The PDK used here is ASAP7 with modified .lib files: the timing, capacitance and power values were changed, while the .lef, .gds and wire RC files are unchanged. All results below are for the modified .lib, and differ from what the original PDK gives.

==> src/rtl/deinterleaver_if.sv <==
// deinterleaver_if: bit-serial handshake bundle between demapper, deinterleaver and decoder.
// slave = deinterleaver side, master = the surrounding demapper/decoder side.
// Macro DEINTERLEAVER_LAST_EN adds the last_deinterleaver / block_count signals.
interface deinterleaver_if #(
    parameter int NCBPS = 192
);
    localparam int IDX_W = $clog2(NCBPS);

    logic             valid_demapper;
    logic             data_in;
    logic             ready_deinterleaver;
    logic             ready_decoder;
    logic             data_out;
    logic [IDX_W-1:0] data_out_index;
    logic             valid_deinterleaver;
`ifdef DEINTERLEAVER_LAST_EN
    logic             last_deinterleaver;
    logic [15:0]      block_count;
`endif

    modport slave (
        input  valid_demapper, data_in, ready_decoder,
        output ready_deinterleaver, data_out, data_out_index, valid_deinterleaver
`ifdef DEINTERLEAVER_LAST_EN
        , output last_deinterleaver, block_count
`endif
    );

    modport master (
        output valid_demapper, data_in, ready_decoder,
        input  ready_deinterleaver, data_out, data_out_index, valid_deinterleaver
`ifdef DEINTERLEAVER_LAST_EN
        , input last_deinterleaver, block_count
`endif
    );
endinterface

==> src/rtl/deinterleaver.sv <==
// deinterleaver: WiMAX QPSK block de-interleaver, ping-pong banks, 1 bit/cycle in and out.
// Latency: first output bit of a block is valid the cycle after its last input bit is accepted.
// Backpressure: ready_deinterleaver drops while the write bank is still full; outputs hold while ready_decoder=0.
// Optional macro DEINTERLEAVER_LAST_EN adds last_deinterleaver and a 16-bit block_count.
module deinterleaver #(
    parameter int NCBPS = 192,
    parameter int NCPC  = 2,
    parameter int D     = 16
) (
    input  logic           clk,
    input  logic           resetN,
    deinterleaver_if.slave bus
);
    localparam int R      = NCBPS / D;
    localparam int ADDR_W = $clog2(NCBPS);
    localparam int COL_W  = (R > 1) ? $clog2(R) : 1;
    localparam int ROW_W  = (D > 1) ? $clog2(D) : 1;

    generate
        if (NCPC != 2) begin : g_bad_ncpc
            $error("deinterleaver: only NCPC=2 (QPSK) is supported");
        end
        if ((NCBPS % D) != 0) begin : g_bad_d
            $error("deinterleaver: NCBPS must be divisible by D");
        end
    endgenerate

    // Two block buffers; contents are deliberately not reset.
    logic [NCBPS-1:0]  r_bank [2];
    logic              r_wr_bank;
    logic              r_rd_bank;
    logic [1:0]        r_full;
    logic [1:0]        w_full_nxt;
    logic [ROW_W-1:0]  r_row;
    logic [COL_W-1:0]  r_col;
    logic [ADDR_W-1:0] r_rd_cnt;

    logic              w_ready;
    logic              w_valid;
    logic              w_wr_fire;
    logic              w_rd_fire;
    logic              w_col_last;
    logic              w_wr_last;
    logic              w_rd_last;
    logic [ADDR_W-1:0] w_wr_addr;

    assign w_ready    = ~r_full[r_wr_bank];
    assign w_valid    = r_full[r_rd_bank];
    assign w_wr_fire  = bus.valid_demapper & w_ready;
    assign w_rd_fire  = w_valid & bus.ready_decoder;
    assign w_col_last = (r_col == COL_W'(R - 1));
    assign w_wr_last  = w_wr_fire & w_col_last & (r_row == ROW_W'(D - 1));
    assign w_rd_last  = w_rd_fire & (r_rd_cnt == ADDR_W'(NCBPS - 1));

    // k = row + D*col; D is a constant so this reduces to shift/add.
    assign w_wr_addr  = ADDR_W'(r_row) + ADDR_W'(r_col) * ADDR_W'(D);

    assign bus.ready_deinterleaver = w_ready;
    assign bus.valid_deinterleaver = w_valid;
    assign bus.data_out            = w_valid ? r_bank[r_rd_bank][r_rd_cnt] : 1'b0;
    assign bus.data_out_index      = r_rd_cnt;

    // Full flags: a fill and a drain of opposite banks may land in the same cycle.
    always_comb begin
        w_full_nxt = r_full;
        if (w_wr_last) begin
            w_full_nxt[r_wr_bank] = 1'b1;
        end
        if (w_rd_last) begin
            w_full_nxt[r_rd_bank] = 1'b0;
        end
    end

    // Store accepted bits at their de-interleaved position in the write bank.
    always_ff @(posedge clk) begin
        if (w_wr_fire && !resetN) begin
            r_bank[r_wr_bank][w_wr_addr] <= bus.data_in;
        end
    end

    // Write-side counters: col runs fastest, row advances on col wrap, bank flips at block end.
    always_ff @(posedge clk or posedge resetN) begin
        if (resetN) begin
            r_col     <= '0;
            r_row     <= '0;
            r_wr_bank <= 1'b0;
        end else if (w_wr_fire) begin
            if (w_wr_last) begin
                r_col     <= '0;
                r_row     <= '0;
                r_wr_bank <= ~r_wr_bank;
            end else if (w_col_last) begin
                r_col <= '0;
                r_row <= r_row + ROW_W'(1);
            end else begin
                r_col <= r_col + COL_W'(1);
            end
        end
    end

    // Read-side counter and bank select; full flags updated together.
    always_ff @(posedge clk or posedge resetN) begin
        if (resetN) begin
            r_rd_cnt  <= '0;
            r_rd_bank <= 1'b0;
            r_full    <= 2'b00;
        end else begin
            r_full <= w_full_nxt;
            if (w_rd_last) begin
                r_rd_cnt  <= '0;
                r_rd_bank <= ~r_rd_bank;
            end else if (w_rd_fire) begin
                r_rd_cnt <= r_rd_cnt + ADDR_W'(1);
            end
        end
    end

`ifdef DEINTERLEAVER_LAST_EN
    logic [15:0] r_blk_cnt;

    // Count blocks fully delivered downstream (wraps at 16 bits).
    always_ff @(posedge clk or posedge resetN) begin
        if (resetN) begin
            r_blk_cnt <= '0;
        end else if (w_rd_last) begin
            r_blk_cnt <= r_blk_cnt + 16'd1;
        end
    end

    assign bus.last_deinterleaver = w_valid & (r_rd_cnt == ADDR_W'(NCBPS - 1));
    assign bus.block_count        = r_blk_cnt;
`endif
endmodule

==> src/flat_wrapper.sv <==
// flat-port wrapper written by rule: the top's interface ports become plain ports
module deinterleaver_flat 
#(
    parameter int NCBPS = 192,
    parameter int NCPC  = 2,
    parameter int D     = 16
)
  (clk, resetN, bus_valid_demapper, bus_data_in, bus_ready_decoder, bus_ready_deinterleaver, bus_data_out, bus_data_out_index, bus_valid_deinterleaver);
  deinterleaver_if #(.NCBPS(NCBPS)) bus_i ();
  input  logic clk;
  input  logic resetN;
  input wire logic [$bits(bus_i.valid_demapper)-1:0] bus_valid_demapper;
  input wire logic [$bits(bus_i.data_in)-1:0] bus_data_in;
  input wire logic [$bits(bus_i.ready_decoder)-1:0] bus_ready_decoder;
  output wire logic [$bits(bus_i.ready_deinterleaver)-1:0] bus_ready_deinterleaver;
  output wire logic [$bits(bus_i.data_out)-1:0] bus_data_out;
  output wire logic [$bits(bus_i.data_out_index)-1:0] bus_data_out_index;
  output wire logic [$bits(bus_i.valid_deinterleaver)-1:0] bus_valid_deinterleaver;
  assign bus_i.valid_demapper = bus_valid_demapper;
  assign bus_i.data_in = bus_data_in;
  assign bus_i.ready_decoder = bus_ready_decoder;
  assign bus_ready_deinterleaver = bus_i.ready_deinterleaver;
  assign bus_data_out = bus_i.data_out;
  assign bus_data_out_index = bus_i.data_out_index;
  assign bus_valid_deinterleaver = bus_i.valid_deinterleaver;
  deinterleaver #(.NCBPS(NCBPS), .NCPC(NCPC), .D(D)) u_core (.clk(clk), .resetN(resetN), .bus(bus_i));
endmodule
==> config.mk <==
export PLATFORM = asap7
export DESIGN_NAME = deinterleaver_flat
export DESIGN_NICKNAME = d
export VERILOG_FILES = /design/src/rtl/deinterleaver_if.sv /design/src/rtl/deinterleaver.sv /design/src/flat_wrapper.sv
export SDC_FILE = /design/constraint.sdc
export NUM_CORES = 1
export LEC_CHECK = 0
export BC_NLDM_LIB_FILES = /design/modified/asap7sc7p5t_AO_RVT_FF_nldm_211120.lib /design/modified/asap7sc7p5t_INVBUF_RVT_FF_nldm_220122.lib /design/modified/asap7sc7p5t_OA_RVT_FF_nldm_211120.lib /design/modified/asap7sc7p5t_SIMPLE_RVT_FF_nldm_211120.lib /design/modified/asap7sc7p5t_SEQ_RVT_FF_nldm_220123.lib
export BUFFER_PORTS_ARGS = -buffer_cell BUFx3_ASAP7_75t_R
export CAP_MARGIN = 20
export CORE_ASPECT_RATIO = 0.8
export CORE_MARGIN = 0.5
export CORE_UTILIZATION = 64
export CORNER = BC
export DETAILED_ROUTE_END_ITERATION = 8
export GPL_ROUTABILITY_DRIVEN = 0
export GPL_TIMING_DRIVEN = 0
export HOLD_SLACK_MARGIN = 2.0
export PLACE_DENSITY = 0.82
export SETUP_SLACK_MARGIN = 40.0
export SLEW_MARGIN = 30
export SYNTH_ARGS = -nofsm -noshare
export SYNTH_HDL_FRONTEND = slang
export SYNTH_SLANG_ARGS = --single-unit
==> constraint.sdc <==
# times in ps, capacitances in fF
create_clock -name clk -period 530 [get_ports clk]
set_input_delay 132.5 -clock clk [delete_from_list [all_inputs] [get_ports clk]]
set_output_delay 132.5 -clock clk [all_outputs]
set_load 1 [all_outputs]
==> asap7_excerpts/config.mk <==
# Excerpt of asap7/config.mk
# A value set with ?= is a default, which the design's own settings replace.
export DONT_USE_CELLS          = *x1p*_ASAP7* *xp*_ASAP7*
export DONT_USE_CELLS          += SDF* ICG*
export IO_PLACER_H             ?= M4
export IO_PLACER_V             ?= M5
export PLACE_DENSITY ?= 0.60
export MIN_ROUTING_LAYER       ?= M2
export MIN_CLK_ROUTING_LAYER   ?= M4
export MAX_ROUTING_LAYER       ?= M7
==> asap7_excerpts/tech.lef <==
# Excerpt of asap7/lef/asap7_tech_1x_201209.lef
LAYER M2
  TYPE ROUTING ;
  DIRECTION HORIZONTAL ;
  WIDTH 0.018 ;
  PITCH 0.045 0.036 ;
END M2
LAYER M3
  TYPE ROUTING ;
  DIRECTION VERTICAL ;
  PITCH 0.036 ;
  WIDTH 0.018 ;
END M3
LAYER M4
  TYPE ROUTING ;
  DIRECTION HORIZONTAL ;
  PITCH 0.048 ;
  WIDTH 0.024 ;
END M4
LAYER M5
  TYPE ROUTING ;
  DIRECTION VERTICAL ;
  PITCH 0.048 ;
  WIDTH 0.024 ;
END M5
LAYER M6
  TYPE ROUTING ;
  DIRECTION HORIZONTAL ;
  PITCH 0.064 ;
  WIDTH 0.032 ;
END M6
LAYER M7
  TYPE ROUTING ;
  DIRECTION VERTICAL ;
  PITCH 0.064 ;
  WIDTH 0.032 ;
  TYPE ROUTING ;
  DIRECTION VERTICAL ;
END M7
# Excerpt of asap7/lef/asap7sc7p5t_28_R_1x_220121a.lef
SITE asap7sc7p5t
  CLASS CORE ;
  SIZE 0.054 BY 0.270 ;
END asap7sc7p5t
==> asap7_excerpts/setRC.tcl <==
# Excerpt of asap7/setRC.tcl
# Resistance in kohm and capacitance in fF, per um of wire. Final timing uses extracted values instead.
set_layer_rc -layer M2 -resistance 4.62311E-02 -capacitance 1.84542E-01
set_layer_rc -layer M3 -resistance 3.63251E-02 -capacitance 1.53955E-01
set_layer_rc -layer M4 -resistance 2.03083E-02 -capacitance 1.89434E-01
set_layer_rc -layer M5 -resistance 1.93005E-02 -capacitance 1.71593E-01
set_layer_rc -layer M6 -resistance 1.18619E-02 -capacitance 1.76146E-01
set_layer_rc -layer M7 -resistance 1.25311E-02 -capacitance 1.47030E-01
set_wire_rc -signal -resistance 3.23151E-02 -capacitance 1.73323E-01
set_wire_rc -clock -resistance 5.13971E-02 -capacitance 1.44549E-01
==> asap7_excerpts/modified/cells.lib <==
/* modified .lib (not the original values) */
/* An excerpt, not the whole library; the values are the modified ones that the flow read. It holds,
   for a selection of cell families, the type with the most total area after synthesis of the first
   run. Some cells of the worst setup path after synthesis of the first run are included. Delay
   tables are given for some arcs of that path, cut to the rows and columns near its slews and
   loads. Of an arc's conditions, only those that set its delay on the path are kept. Further tables
   are examples, with their first few index points only. All files have the units and conditions of
   the first. Other cells, attributes and tables are omitted. */
/* /design/modified/asap7sc7p5t_AO_RVT_FF_nldm_211120.lib (modified) */
library (asap7sc7p5t_AO_RVT_FF_nldm_211120) {
  delay_model : table_lookup;
  capacitive_load_unit (1,ff);
  leakage_power_unit : "1pW";
  time_unit : "1ps";
  voltage_unit : "1V";
  nom_voltage : 0.77;
  lu_table_template (delay_template_7x7_x1) {
    variable_1 : input_net_transition;
    variable_2 : total_output_net_capacitance;
  }
  power_lut_template (power_template_7x7_x1) {
    variable_1 : input_transition_time;
    variable_2 : total_output_net_capacitance;
  }
  cell (AO211x2_ASAP7_75t_R) {
    area : 0.23328;
    pin (Y) {
      direction : output;
      function : "(A1 * A2) + (B) + (C)";
      timing () {
        related_pin : "C";
        timing_sense : positive_unate;
        timing_type : combinational;
        when : "(A1 * !A2 * !B)";
        cell_fall (delay_template_7x7_x1) {
          index_1 ("5, 10, 20");
          index_2 ("1.44, 2.88");
          values ( \
            "22.9445, 26.5088", \
            "24.9256, 28.4932", \
            "28.7893, 32.3342" \
          );
        }
      }
    }
    pin (A1) {
      direction : input;
      capacitance : 0.879155;
    }
    pin (A2) {
      direction : input;
      capacitance : 0.833082;
    }
    pin (B) {
      direction : input;
      capacitance : 0.79533;
    }
    pin (C) {
      direction : input;
      capacitance : 0.830777;
    }
  }
  cell (AOI21x1_ASAP7_75t_R) {
    area : 0.11664;
    leakage_power () {
      value : 95.3353;
    }
    pin (Y) {
      direction : output;
      function : "(!A1 * !B) + (!A2 * !B)";
      internal_power () {
        related_pin : "B";
        when : "(!A1 * !A2)";
        rise_power (power_template_7x7_x1) {
          index_1 ("5, 10");
          index_2 ("0.36, 0.72, 1.44");
          values ( \
            "0.363776, 0.369132, 0.374698", \
            "0.357654, 0.360625, 0.365867" \
          );
        }
      }
    }
    pin (A1) {
      direction : input;
      capacitance : 1.09102;
    }
    pin (A2) {
      direction : input;
      capacitance : 0.958998;
    }
    pin (B) {
      direction : input;
      capacitance : 1.09263;
    }
  }
}
/* /design/modified/asap7sc7p5t_INVBUF_RVT_FF_nldm_220122.lib (modified) */
library (asap7sc7p5t_INVBUF_RVT_FF_nldm_211120) {
  lu_table_template (delay_template_7x7_x1) {
    variable_1 : input_net_transition;
    variable_2 : total_output_net_capacitance;
  }
  cell (BUFx2_ASAP7_75t_R) {
    area : 0.0729;
    leakage_power () {
      value : 130.468;
    }
    pin (Y) {
      direction : output;
      function : "A";
      timing () {
        related_pin : "A";
        timing_sense : positive_unate;
        timing_type : combinational;
        cell_fall (delay_template_7x7_x1) {
          index_1 ("20, 40, 80");
          index_2 ("2.88, 5.76, 11.52");
          values ( \
            "22.8249, 27.0685, 34.7939", \
            "28.2949, 32.6832, 40.5101", \
            "35.916, 40.4252, 48.4688" \
          );
        }
      }
    }
    pin (A) {
      direction : input;
      capacitance : 0.703991;
    }
  }
  cell (INVx1_ASAP7_75t_R) {
    area : 0.04374;
    leakage_power () {
      value : 38.161;
    }
    pin (Y) {
      direction : output;
      function : "!A";
      timing () {
        related_pin : "A";
        timing_sense : negative_unate;
        timing_type : combinational;
        cell_fall (delay_template_7x7_x1) {
          index_1 ("40, 80");
          index_2 ("0.72, 1.44");
          values ( \
            "11.1277, 15.4899", \
            "13.8113, 19.6647" \
          );
        }
      }
    }
    pin (A) {
      direction : input;
      capacitance : 0.717902;
    }
  }
}
/* /design/modified/asap7sc7p5t_OA_RVT_FF_nldm_211120.lib (modified) */
library (asap7sc7p5t_OA_RVT_FF_nldm_211120) {
  lu_table_template (delay_template_7x7_x1) {
    variable_1 : input_net_transition;
    variable_2 : total_output_net_capacitance;
  }
  cell (OA211x2_ASAP7_75t_R) {
    area : 0.11664;
    leakage_power () {
      value : 130.745;
    }
    pin (Y) {
      direction : output;
      function : "(A1 * B * C) + (A2 * B * C)";
      timing () {
        related_pin : "B";
        timing_sense : positive_unate;
        timing_type : combinational;
        when : "(A1 * A2 * C)";
        cell_fall (delay_template_7x7_x1) {
          index_1 ("10, 20, 40");
          index_2 ("1.44, 2.88, 5.76");
          values ( \
            "41.2748, 45.6458, 52.6128", \
            "46.0289, 50.4061, 57.3759", \
            "56.6083, 60.9363, 67.8978" \
          );
        }
      }
    }
    pin (A1) {
      direction : input;
      capacitance : 0.730574;
    }
    pin (A2) {
      direction : input;
      capacitance : 0.770066;
    }
    pin (B) {
      direction : input;
      capacitance : 0.589973;
    }
    pin (C) {
      direction : input;
      capacitance : 0.603802;
    }
  }
}
/* /design/modified/asap7sc7p5t_SIMPLE_RVT_FF_nldm_211120.lib (modified) */
library (asap7sc7p5t_SIMPLE_RVT_FF_nldm_250407) {
  lu_table_template (delay_template_7x7) {
    variable_1 : input_net_transition;
    variable_2 : total_output_net_capacitance;
  }
  power_lut_template (power_template_7x7) {
    variable_1 : input_transition_time;
    variable_2 : total_output_net_capacitance;
  }
  cell (AND2x2_ASAP7_75t_R) {
    area : 0.08748;
    pin (Y) {
      direction : output;
      function : "(A * B)";
      timing () {
        related_pin : "B";
        timing_sense : positive_unate;
        timing_type : combinational;
        cell_fall (delay_template_7x7) {
          index_1 ("20, 40");
          index_2 ("1.44, 2.88, 5.76, 11.52");
          values ( \
            "27.779, 31.0766, 36.7608, 47.0724", \
            "34.8978, 38.4039, 44.2317, 54.6594" \
          );
        }
      }
    }
    pin (A) {
      direction : input;
      capacitance : 0.588148;
    }
    pin (B) {
      direction : input;
      capacitance : 0.600091;
    }
  }
  cell (AND3x1_ASAP7_75t_R) {
    area : 0.08748;
    cell_leakage_power : 47.0721;
    leakage_power () {
      value : 47.0721;
    }
    pin (Y) {
      direction : output;
      function : "(A * B * C)";
      internal_power () {
        related_pin : "C";
        rise_power (power_template_7x7) {
          index_1 ("5, 10, 20");
          index_2 ("0.72, 1.44");
          values ( \
            "0.275215, 0.282689", \
            "0.2671, 0.274493", \
            "0.25957, 0.264407" \
          );
        }
      }
    }
    pin (A) {
      direction : input;
      capacitance : 0.679455;
    }
    pin (B) {
      direction : input;
      capacitance : 0.636945;
    }
    pin (C) {
      direction : input;
      capacitance : 0.671234;
    }
  }
  cell (NAND2x1_ASAP7_75t_R) {
    area : 0.08748;
    cell_leakage_power : 57.688;
    leakage_power () {
      value : 57.688;
    }
    pin (Y) {
      direction : output;
      function : "(!A) + (!B)";
      timing () {
        related_pin : "A";
        timing_sense : negative_unate;
        timing_type : combinational;
        cell_rise (delay_template_7x7) {
          index_1 ("5, 10, 20");
          index_2 ("0.72, 1.44, 2.88");
          values ( \
            "12.4079, 15.6115, 21.8389", \
            "15.0304, 18.2531, 24.5229", \
            "19.6709, 23.5054, 30.0224" \
          );
        }
      }
    }
    pin (A) {
      direction : input;
      capacitance : 1.14372;
    }
    pin (B) {
      direction : input;
      capacitance : 1.14538;
    }
  }
  cell (NOR2x1_ASAP7_75t_R) {
    area : 0.08748;
    cell_leakage_power : 73.8554;
    leakage_power () {
      value : 73.8554;
    }
    pin (Y) {
      direction : output;
      function : "(!A * !B)";
      timing () {
        related_pin : "A";
        timing_sense : negative_unate;
        timing_type : combinational;
        cell_rise (delay_template_7x7) {
          index_1 ("5, 10");
          index_2 ("0.72, 1.44, 2.88");
          values ( \
            "10.1594, 12.9879, 18.5201", \
            "11.9842, 14.903, 20.4629" \
          );
        }
      }
    }
    pin (A) {
      direction : input;
      capacitance : 1.14391;
    }
    pin (B) {
      direction : input;
      capacitance : 1.1594;
    }
  }
  cell (OR2x2_ASAP7_75t_R) {
    area : 0.08748;
    cell_leakage_power : 167.674;
    leakage_power () {
      value : 167.674;
    }
    pin (Y) {
      direction : output;
      function : "(A) + (B)";
    }
    pin (A) {
      direction : input;
      capacitance : 0.528189;
    }
    pin (B) {
      direction : input;
      capacitance : 0.526279;
    }
  }
  cell (OR4x1_ASAP7_75t_R) {
    area : 0.10206;
    pin (Y) {
      direction : output;
      function : "(A) + (B) + (C) + (D)";
      timing () {
        related_pin : "C";
        timing_sense : positive_unate;
        timing_type : combinational;
        cell_fall (delay_template_7x7) {
          index_1 ("5, 10, 20");
          index_2 ("0.72, 1.44");
          values ( \
            "29.2629, 32.6353", \
            "30.3081, 33.665", \
            "32.3755, 35.7282" \
          );
        }
      }
    }
    pin (A) {
      direction : input;
      capacitance : 0.604376;
    }
    pin (B) {
      direction : input;
      capacitance : 0.564553;
    }
    pin (C) {
      direction : input;
      capacitance : 0.563347;
    }
    pin (D) {
      direction : input;
      capacitance : 0.580008;
    }
  }
  cell (TIEHIx1_ASAP7_75t_R) {
    area : 0.04374;
    cell_leakage_power : 1.26268;
    leakage_power () {
      value : 1.26268;
    }
    pin (H) {
      direction : output;
      function : "1";
    }
  }
  cell (XNOR2x2_ASAP7_75t_R) {
    area : 0.16038;
    cell_leakage_power : 213.024;
    leakage_power () {
      value : 213.024;
    }
    pin (Y) {
      direction : output;
      function : "(A * B) + (!A * !B)";
      timing () {
        related_pin : "A";
        timing_sense : non_unate;
        timing_type : combinational;
        cell_rise (delay_template_7x7) {
          index_1 ("5, 10");
          index_2 ("1.44, 2.88, 5.76");
          values ( \
            "20.7353, 23.0027, 27.0735", \
            "21.8907, 24.1635, 28.2302" \
          );
        }
      }
    }
    pin (A) {
      direction : input;
      capacitance : 1.34198;
    }
    pin (B) {
      direction : input;
      capacitance : 1.25778;
    }
  }
}
/* /design/modified/asap7sc7p5t_SEQ_RVT_FF_nldm_220123.lib (modified) */
library (asap7sc7p5t_SEQ_RVT_FF_nldm_220123) {
  lu_table_template (delay_template_7x7) {
    variable_1 : input_net_transition;
    variable_2 : total_output_net_capacitance;
  }
  power_lut_template (passive_power_template_7x1) {
    variable_1 : input_transition_time;
  }
  cell (DFFASRHQNx1_ASAP7_75t_R) {
    area : 0.37908;
    pin (QN) {
      direction : output;
      function : "IQN";
      timing () {
        related_pin : "CLK";
        timing_sense : non_unate;
        timing_type : rising_edge;
        cell_rise (delay_template_7x7) {
          index_1 ("5, 10");
          index_2 ("2.88, 5.76, 11.52");
          values ( \
            "63.4384, 76.6973, 99.2516", \
            "65.5318, 78.7879, 101.393" \
          );
        }
      }
    }
    pin (CLK) {
      direction : input;
      capacitance : 0.639003;
    }
    pin (D) {
      direction : input;
      capacitance : 0.791755;
    }
    pin (RESETN) {
      direction : input;
      capacitance : 1.01969;
    }
    pin (SETN) {
      direction : input;
      capacitance : 1.47886;
    }
    ff (IQN,IQNN) {
      clear : "!SETN";
      clocked_on : "CLK";
      next_state : "!D";
      preset : "!RESETN";
    }
  }
  cell (DFFHQNx1_ASAP7_75t_R) {
    area : 0.2916;
    leakage_power () {
      value : 141.656;
    }
    pin (QN) {
      direction : output;
      function : "IQN";
    }
    pin (CLK) {
      direction : input;
      capacitance : 0.662953;
      internal_power () {
        when : "(!D * !QN)";
        fall_power (passive_power_template_7x1) {
          index_1 ("5, 10");
          values ( \
            "0.693441, 0.687844" \
          );
        }
      }
    }
    pin (D) {
      direction : input;
      capacitance : 0.789114;
    }
    ff (IQN,IQNN) {
      clocked_on : "CLK";
      next_state : "!D";
    }
  }
}
The following results are with the modified .lib, not the original.
; Word-level counts from Yosys, hierarchy flattened
; Memory sizes are Yosys's and may differ from the RTL's.
; Cells that the tools add are included.
[word_totals]
regBits = 20
ramBits = 384
inputBits = 5
out_inout_bits = 11
wordCells = 64
n_memories = 1
[op_classes]
addsub = 4
n_lt_le_gt_ge = 7
eq_ne = 3
muxes = 23
n_bitwise = 11
n_reduce_logical = 9
[mem_list]
columns = memory, depth, word_bits, rd, rd_ports_with_merged_regs, write_ports, line
row1 = u_core.r_bank, 2, 192, 1, 0, 1, deinterleaver.sv:29  ; logic [NCBPS-1:0] r_bank [2];
[ops]
columns = op, count
row1 = $mux W192, 1
row2 = $lt A8 B9 Y1 const B, 2
row3 = $mux W4, 4
row4 = $mux W8, 2
row5 = $mux W1, 10
row6 = $add A4 B1 Y4 const B, 2
row7 = $add A4 B8 Y8, 1
row8 = $add A8 B1 Y8 const B, 1
row9 = $bmux W1 S8, 1
row10 = $demux W1 S8, 1
row11 = $eq A4 B4 Y1 const B, 2
row12 = $eq A8 B8 Y1 const B, 1
row13 = $ge A8 B1 Y1 const B, 1
row14 = $and A1 B1 Y1, 5
row15 = $logic_and A1 B1 Y1, 4
row16 = $lt A1 B2 Y1 const B, 2
row17 = $mux W2, 2
row18 = $reduce_and A2 Y1, 2
row19 = $reduce_bool A2 Y1, 2
row20 = $not A1 Y1, 3
row21 = $and A2 B2 Y2, 1
row22 = $demux W1 S1, 2
row23 = $ge A1 B1 Y1 const B, 2
row24 = $not A2 Y2, 1
row25 = 2 further kinds, 2

; Depth between registers and ports, before layout
; Gate-level depths: netlist of the first run.
[depth]
ltp_word = 9
depth_mapped = 12
ltp_nobuf = 8

; Worst setup path after synthesis of the first run
; No wires, ideal clock.
[synth_timing]
path_type = reg2out
startpoint = register u_core.r_rd_cnt[1], in the netlist u_core.bus.data_out_index[1]
endpoint = output bus_data_out
t_arrival_ps = 358.3
required_time_ps = 397.5
setup_slack_ps = 39.2
stages_incl_launch_ff = 10
path_buffers = 1
cell_sequence = DFFASRHQNx1 > INVx1 > AND2x2 > BUFx2 > OA211x2 > OR4x1 > OA211x2 > OR4x1 > OA211x2 > AO211x2
[synth_between]
elab_chain_cells = 3
[synth_rtl]
columns = item, line
row1 = "start, declared", deinterleaver.sv:36  ; logic [ADDR_W-1:0] r_rd_cnt;
row2 = "start signal, assigned", deinterleaver.sv:113  ; r_rd_cnt <= r_rd_cnt + ADDR_W'(1);
row3 = $bmux W1 S8, deinterleaver.sv:60  ; assign bus.data_out = w_valid ? r_bank[r_rd_bank][r_rd_cnt] : 1'b0;
row4 = $mux W1 (not written as such), deinterleaver.sv:60
row5 = $mux W1, deinterleaver.sv:60
row6 = "end, declared", flat_wrapper.sv:16  ; output wire logic [$bits(bus_i.data_out)-1:0] bus_data_out;
; No other way between the ends. The select of a mux whose other input is x is not followed.

; Worst setup path in the final report of the first run
; Ends and elaborated chain as after synthesis.

; Cells and area after synthesis of the first run, for the excerpt's cell types
[synth_cells_by_type]
columns = cell, count, area_um2
row1 = DFFHQNx1, 384, 111.974
row2 = AND3x1, 405, 35.429
row3 = AOI21x1, 271, 31.609
row4 = OR2x2, 316, 27.644
row5 = NAND2x1, 269, 23.532
row6 = BUFx2, 240, 17.496
row7 = OA211x2, 118, 13.764
row8 = DFFASRHQNx1, 20, 7.582
row9 = INVx1, 131, 5.730
row10 = AND2x2, 37, 3.237
row11 = NOR2x1, 21, 1.837
row12 = XNOR2x2, 10, 1.604
row13 = OR4x1, 14, 1.429
row14 = AO211x2, 2, 0.467
row15 = TIEHIx1, 1, 0.044
row16 = other types (23), 373, 39.716
row17 = total, 2612, 323.093

; Worst setup path after synthesis of the first run, arc by arc
; No wires, ideal clock.
[synth_path_start]
path_type = reg2out
launch_clk_at_ps = 0.0
[synth_arcs]
columns = cell, arc, edge_in_out, in_slew_ps, load_fF, arc_delay_ps, out_arrival_ps
row1 = DFFASRHQNx1, CLK to QN, rise to rise, 0.0, 5.44, 73.1, 73.1
row2 = INVx1, A to Y, rise to fall, 57.6, 1.30, 16.4, 89.5
row3 = AND2x2, B to Y, fall to fall, 21.3, 4.22, 34.2, 123.7
row4 = BUFx2, A to Y, fall to fall, 20.7, 5.20, 26.4, 150.1
row5 = OA211x2, B to Y, fall to fall, 18.1, 0.56, 42.5, 192.6
row6 = OR4x1, C to Y, fall to fall, 13.7, 0.58, 30.4, 223.0
row7 = OA211x2, B to Y, fall to fall, 10.8, 0.56, 39.0, 262.0
row8 = OR4x1, C to Y, fall to fall, 13.9, 0.58, 30.5, 292.5
row9 = OA211x2, B to Y, fall to fall, 11.5, 0.83, 40.1, 332.6
row10 = AO211x2, C to Y, fall to fall, 14.8, 1.00, 25.7, 358.3
[synth_path_end]
t_arrival_ps = 358.3
required_time_ps = 397.5
setup_slack_ps = 39.2

The following results are with the modified .lib, not the original.
==> metrics, run 1 <==
antenna cell count 0; share of cells above drive strength 1 0.3374; RSZ-0062 raised after global routing true; Final Hold Vio Count 0; Worst path depth 11; critical path type flop to primary output; Die Width 26.12 microns; H-Tree Depth 1; Setup violations, final 1; failing checks setup timing; clock tree sinks 404; Post-DP Area approximately 330 sq um; asr flop ratio synth 0.04950; worst skew pair latency a little under 90 ps; min-delay worst type input port to asynchronous set/reset pin; clk_skew a little over 10 ps; cell repeated most along the worst path BUFx3; Synth area leader DFFHQNx1; vias in the first global route between 20k and 25k; fin crit share 1.195; Warnings, synthesis 1; final period demand of the worst path ~630 ps; crit path DAT between 500 and 600 ps; Pre-antenna DRT Iters 7; utilization after layout 0.6878; Routed wire per std cell 4.324 microns; nets 2699; global-route wire length before repair 16300 microns; total CTS buffers 20; Slowest cell on crit path DFFASRHQNx1; main flop type after synthesis DFFHQNx1; Residual DRC 0; worst-path fanout max 10; crit path cell chain BUFx3 -> INVx1 -> BUFx2 -> NAND2x1 -> OA33x2 -> AO21x1 -> OA21x2 -> OA22x2 -> AND5x1 -> AO211x2 -> BUFx3; P_leak about 0.31 uW; I/O Buffers 14; total negative slack -103.5 ps; Syn Inst Count approximately 2.6k; Fmax achieved 1578 MHz; CP delay by family, top compound AO/OA/AOI/OAI gates; Synth Register Bits roughly 400; Syn Std Cell Area 323.1 sq um; Worst-Margin Slew slightly below 100 ps; vias per cell around 9.8; grt total ovfl 0; Buffers & Inverters on Critical Path 4; leading cell type by number of instances after synthesis AND3x1; antenna violation net count after detailed routing 0; min setup slack post-route -103.5 ps; path depth of the worst reg2reg path 10; Slew headroom 0.6992; clock-pin transition on the worst setup and hold timing paths around 23 ps; top cells by area in the synthesized netlist DFFHQNx1, AND3x1, AOI21x1; via count 28.07k; Worst Setup Start Kind flop; CTS Buffer Depth 3; top-area cell type share of the netlist area 0.3466; io pins 16; CP endpoint kind primary output; row count 74; initial core utilization 0.6454; Final HPWL DP 8291 microns; die area between 500 and 600 sq um; Pwr Total roughly 2500 uW; crit-path max cell delay approximately 58 ps; fin area 344.3 sq um; CTS tree built; Max-cap violations 0; DRT iter0 DRCs 932; VDD IR max ~3300 uV; Area Overhead vs Synth 6.575%; Die Height roughly 21 microns; sequential area share after synthesis 0.3700; Synth cell types 38; FF+latch area 119.6 sq um; worst slack at placement -47.09 ps; footprint of the multi-input gates roughly 180 sq um; status complete, but fails checks; Slew Viols, Final 0; Fill cells between 2k and 3k; CTS root buf BUFx8; pwr/cell area ~7300 nW/um^2; Placeable Area roughly 500 sq um; DRT Wirelength 12340 microns; largest net degree at the start of global routing 29; syn avg cell area ~0.12 sq um; worst path required time 398 ps; All-Layer GR Usage 0.2604; Post-synth top cells AND3x1, DFFHQNx1, OR2x2
report_power, final:
group | internal, uW | switching (uW)
sequential | 1190 | 57.6
combinational | 134 | 358
clock | 274 | 510
area by class of cell:
class                      count  area share
inverter                     133     0.01723
clock inverter                 8    0.002879
buffer                       279     0.07469
clock buffer                  26     0.01973
tie                           20    0.002541
sequential                   404      0.3472
timing repair buffer          41     0.01173
multi-input combinational   1795      0.5115
tap                          148     0.01253
path summary, 6_finish.rpt:
path,startpoint,end,slack [ps]
min reg2reg,u_core.r_bank[1][127]$_DFFE_PP_,u_core.r_bank[1][127]$_DFFE_PP_,54
min,resetN,u_core.r_col[3]$_DFFE_PP0P_,48
min in group clk,u_core.r_bank[1][127]$_DFFE_PP_,u_core.r_bank[1][127]$_DFFE_PP_,54
max reg2reg,u_core.r_wr_bank$_DFFE_PP0P_,u_core.r_bank[0][36]$_DFFE_PP_,68
max in group asynchronous,resetN,u_core.bus.data_out_index[3]$_DFFE_PP0P_,398
max,u_core.bus.data_out_index[1]$_DFFE_PP0P_,bus_data_out,-104
what timing repair did:
| action | CTS | global route |
|---|---|---|
| setup endpoints to repair | 1 | 1 |
| setup buffers | 21 | 1 |
| pin swaps | 14 | 6 |
| hold buffers | 0 | 0 |
| resized for setup | 110 | 8 |
| cloned | 3 | 0 |
per-stage QoR:
| stage | hold slack [ps] | instances |
|---|---|---|
| after floorplan | 51.16 | 2631 |
| after global placement | 52.27 | 2793 |
| after detailed placement | 53.47 | 2793 |
| after CTS | 53.60 | 2851 |
| after global routing | 45.79 | 2854 |
| final | 47.67 | 2854 |
cell families (layout without fill, tap and decap cells):
logic type | Yosys count | in the layout | share of synthesized area
other cells | 1 | 20 | 0.0001354
compound gates | 682 | 682 | 0.2386
xor+xnor | 10 | 10 | 0.004964
buf+inv | 412 | 487 | 0.08560
flops | 404 | 404 | 0.3700
simple gates | 1103 | 1103 | 0.3007
cell usage in the layout (no fill, tap or decap), types with 42 or more instances in the layout:
cell type  netlist  final
AND3x1         405    405
AO21x1         160    157
AOI21x1        271    271
BUFx2          240    213
BUFx3           26     55
DFFHQNx1       384    384
INVx1          131    131
NAND2x1        269    268
OA211x2        118    118
OA21x2          42     42
OR2x2          316    316
registers in the layout, summed over array words and instances (netlist names):
register and flops:
u_core.r_wr_bank 1, u_core.r_col 4, u_core.bus.data_out_index 8, u_core.r_row 4, u_core.r_bank 384, u_core.r_rd_bank 1
u_core.r_full 2
routing by layer:
metal	global-route usage	wire [microns]	vias to the layer above
M7	0.008052	45	-
M6	0.02018	202	20
M5	0.07634	647	140
M4	0.2173	3234	692
M3	0.4571	5136	3914
M2	0.5316	3075	14300
M1	-	-	9005
Power figures use the tool's default switching activity.
==> inputs of run 2 (changes only) <==
BUFFER_PORTS_ARGS = -buffer_cell BUFx2_ASAP7_75t_R   (was -buffer_cell BUFx3_ASAP7_75t_R)
clock period = 710 ps   (was 530 ps; I/O delays follow)
The following results are with the modified .lib, not the original.
==> run 2 against run 1 <==
  * The flow now finishes without violations
  * Global-route usage is 0.22 points higher
  * Wire length is 0.60% higher
  * Cell area hardly changed
  * Largest power group unchanged
==> metrics, run 2 (same netlist as run 1, synthesis figures left out) <==
status finished clean; Post-DP Area 329.3 sq um (about the same); Die Width 26.12 microns (unchanged); max FFs per register 384 (unchanged); P_leak 0.3126 uW (-0.60%); M3 Routed Length 5076 microns (-1.2%); total negative slack 0 ps (+103.5 ps); io pins 16 (unchanged); antenna violation net count after detailed routing 0 (unchanged); min-delay worst type flop to flop; All-Layer GR Usage 0.2626 (+0.002187); crit path DAT 516 ps (+15 ps); fin crit share 0.9766; worst-path fanout max 10 (unchanged); fin area 344.1 sq um (about the same); vias per cell 9.856 (+0.21%); Max-cap violations 0 (unchanged); Residual DRC 0 (unchanged); global-route wire length before repair 16410 microns (+0.67%); CTS tree built; VDD IR max 2343 uV (-30%); Setup violations, final 0 (-1); RSZ-0062 raised after global routing true; M2 WL 3081 microns (+0.20%); grt total ovfl 0 (unchanged); final period demand of the worst path 693.4 ps; Buffers & Inverters on Critical Path 4 (unchanged); DRT iter0 DRCs 788 (-15%); H-Tree Depth 1 (unchanged); Routed wire per std cell 4.345 microns (+0.49%); I/O Buffers 14 (unchanged); clk_skew 8.834 ps (-1.414 ps); hold buffer count at CTS 0 (unchanged); via count 28.16k (+0.31%); critical path type flop to primary output; Slew headroom 0.7070 (+0.007736); crit-path max cell delay 78 ps (+20 ps); worst path required time 533 ps (+135 ps); Worst-Margin Slew 93.77 ps (-2.475 ps); antenna cell count 0 (unchanged); Fmax achieved approximately 1400 MHz; Pre-antenna DRT Iters 4 (-3); Switching Power 695.2 uW (-25%); DRT Wirelength 12420 microns (+0.60%); Hold Path Depth 1; Slew Viols, Final 0 (unchanged); Slowest cell on crit path DFFASRHQNx1; largest register by flop count u_core.r_bank; clock-pin transition on the worst setup and hold timing paths 20 ps (-3 ps); die area 551.0 sq um (unchanged); Area Overhead vs Synth 6.493% (about the same); Clock power frac 0.312 (+0.002); CP endpoint kind primary output; Final HPWL DP 8266 microns (-0.31%); Placeable Area 500.6 sq um (unchanged); pwr/cell area 5502 nW/um^2 (-25%); leading cell types in the layout, fill and taps excluded AND3x1, DFFHQNx1, OR2x2; clock tree sinks 404 (unchanged); Worst path depth 9 (-2); initial core utilization 0.6454 (unchanged); row count 74 (unchanged); worst skew pair latency 87 ps (about the same); Die Height 21.10 microns (unchanged); Sw Share 0.3672 (+0.0009710); Final Hold Vio Count 0 (unchanged); vias in the first global route 23.36k (+1.0%); register share of total power 0.494 (about the same); share of cells above drive strength 1 0.3370 (-0.0003736); nets 2701 (+0.074%); largest net degree at the start of global routing 28 (-3.4%); path depth of the worst reg2reg path 10 (unchanged); crit path cell chain INVx1 -> BUFx2 -> BUFx3 -> AO221x1 -> OA211x2 -> OR4x1 -> OA211x2 -> AO211x2 -> BUFx3; commonest non-fill, non-tap cell in the layout AND3x1; DR WL M4 3278 microns (+1.4%); P_int 1197 uW (-25%); combinational power share 0.194 (about the same); CTS root buf BUFx8; CP delay by family, top compound AO/OA/AOI/OAI gates; Worst Setup Start Kind flop; total CTS buffers 20 (unchanged); CTS Buffer Depth 3 (unchanged)
==> run 2: final timing paths <==
path	slack (ps)	end	start
worst max register to register	251	u_core.r_bank[0][117]$_DFFE_PP_	u_core.r_wr_bank$_DFFE_PP0P_
max in group asynchronous	535	u_core.bus.data_out_index[4]$_DFFE_PP0P_	resetN
worst min-delay path	55	u_core.r_bank[1][127]$_DFFE_PP_	u_core.r_bank[1][127]$_DFFE_PP_
min in group asynchronous	95	u_core.r_row[1]$_DFFE_PP0P_	resetN
worst min register to register	55	u_core.r_bank[1][127]$_DFFE_PP_	u_core.r_bank[1][127]$_DFFE_PP_
worst max-delay path	17	bus_data_out	u_core.bus.data_out_index[2]$_DFFE_PP0P_
==> run 2: metrics by stage <==
step / util / hold slack (ps) / setup slack [ps] / power, uW / instances
floorplan: - / 51.16 / 174.2 / 1242 / 2631
global placement: 0.6577 / 52.23 / 91.05 / 1314 / 2793
detailed placement: 0.6577 / 53.87 / 92.58 / 1320 / 2793
global route: 0.6873 / 56.67 / 20.41 / 1900 / 2857
finish: 0.6873 / 54.85 / 16.60 / 1893 / 2857
CTS: 0.6840 / 53.98 / 37.30 / 1860 / 2843
==> run 2: final cells by class <==
type                    count  area, sq um
repair buffers             43        4.155
inverters                 133        5.905
tie cells                  20       0.8748
fillers                  2514        156.5
clock buffers              27        6.867
multi-input cells        1795        176.1
plain buffers             279        25.33
clock inverters             8       0.9331
flip-flops and latches    404        119.6
well taps                 148        4.316
==> run 2: what timing repair did <==
item / in CTS / in global routing
endpoints found under the setup margin: 1 / 1
gates cloned: 3 / 1
setup buffers: 12 / 11
resized for setup: 101 / 6
pin swaps: 12 / 10
==> run 2: power by group through the flow <==
stage	sequential, uW	clock, uW	combinational [uW]
2_1_floorplan	963	0	279
3_3_place_gp	967	0	347
3_5_place_dp	968	0	351
4_1_cts	936	572	352
5_1_grt	937	593	369
6_report	935	590	368
==> run 2: layer usage <==
metal | share of wire | GRT usage | vias to the layer above
M3 | 0.41 | 0.4556 | 3970
M6 | 0.014 | 0.01241 | 10
M7 | 0.0026 | 0.003221 | -
M4 | 0.26 | 0.2213 | 776
M5 | 0.062 | 0.09521 | 123
M1 | - | - | 9010
M2 | 0.25 | 0.5320 | 14270
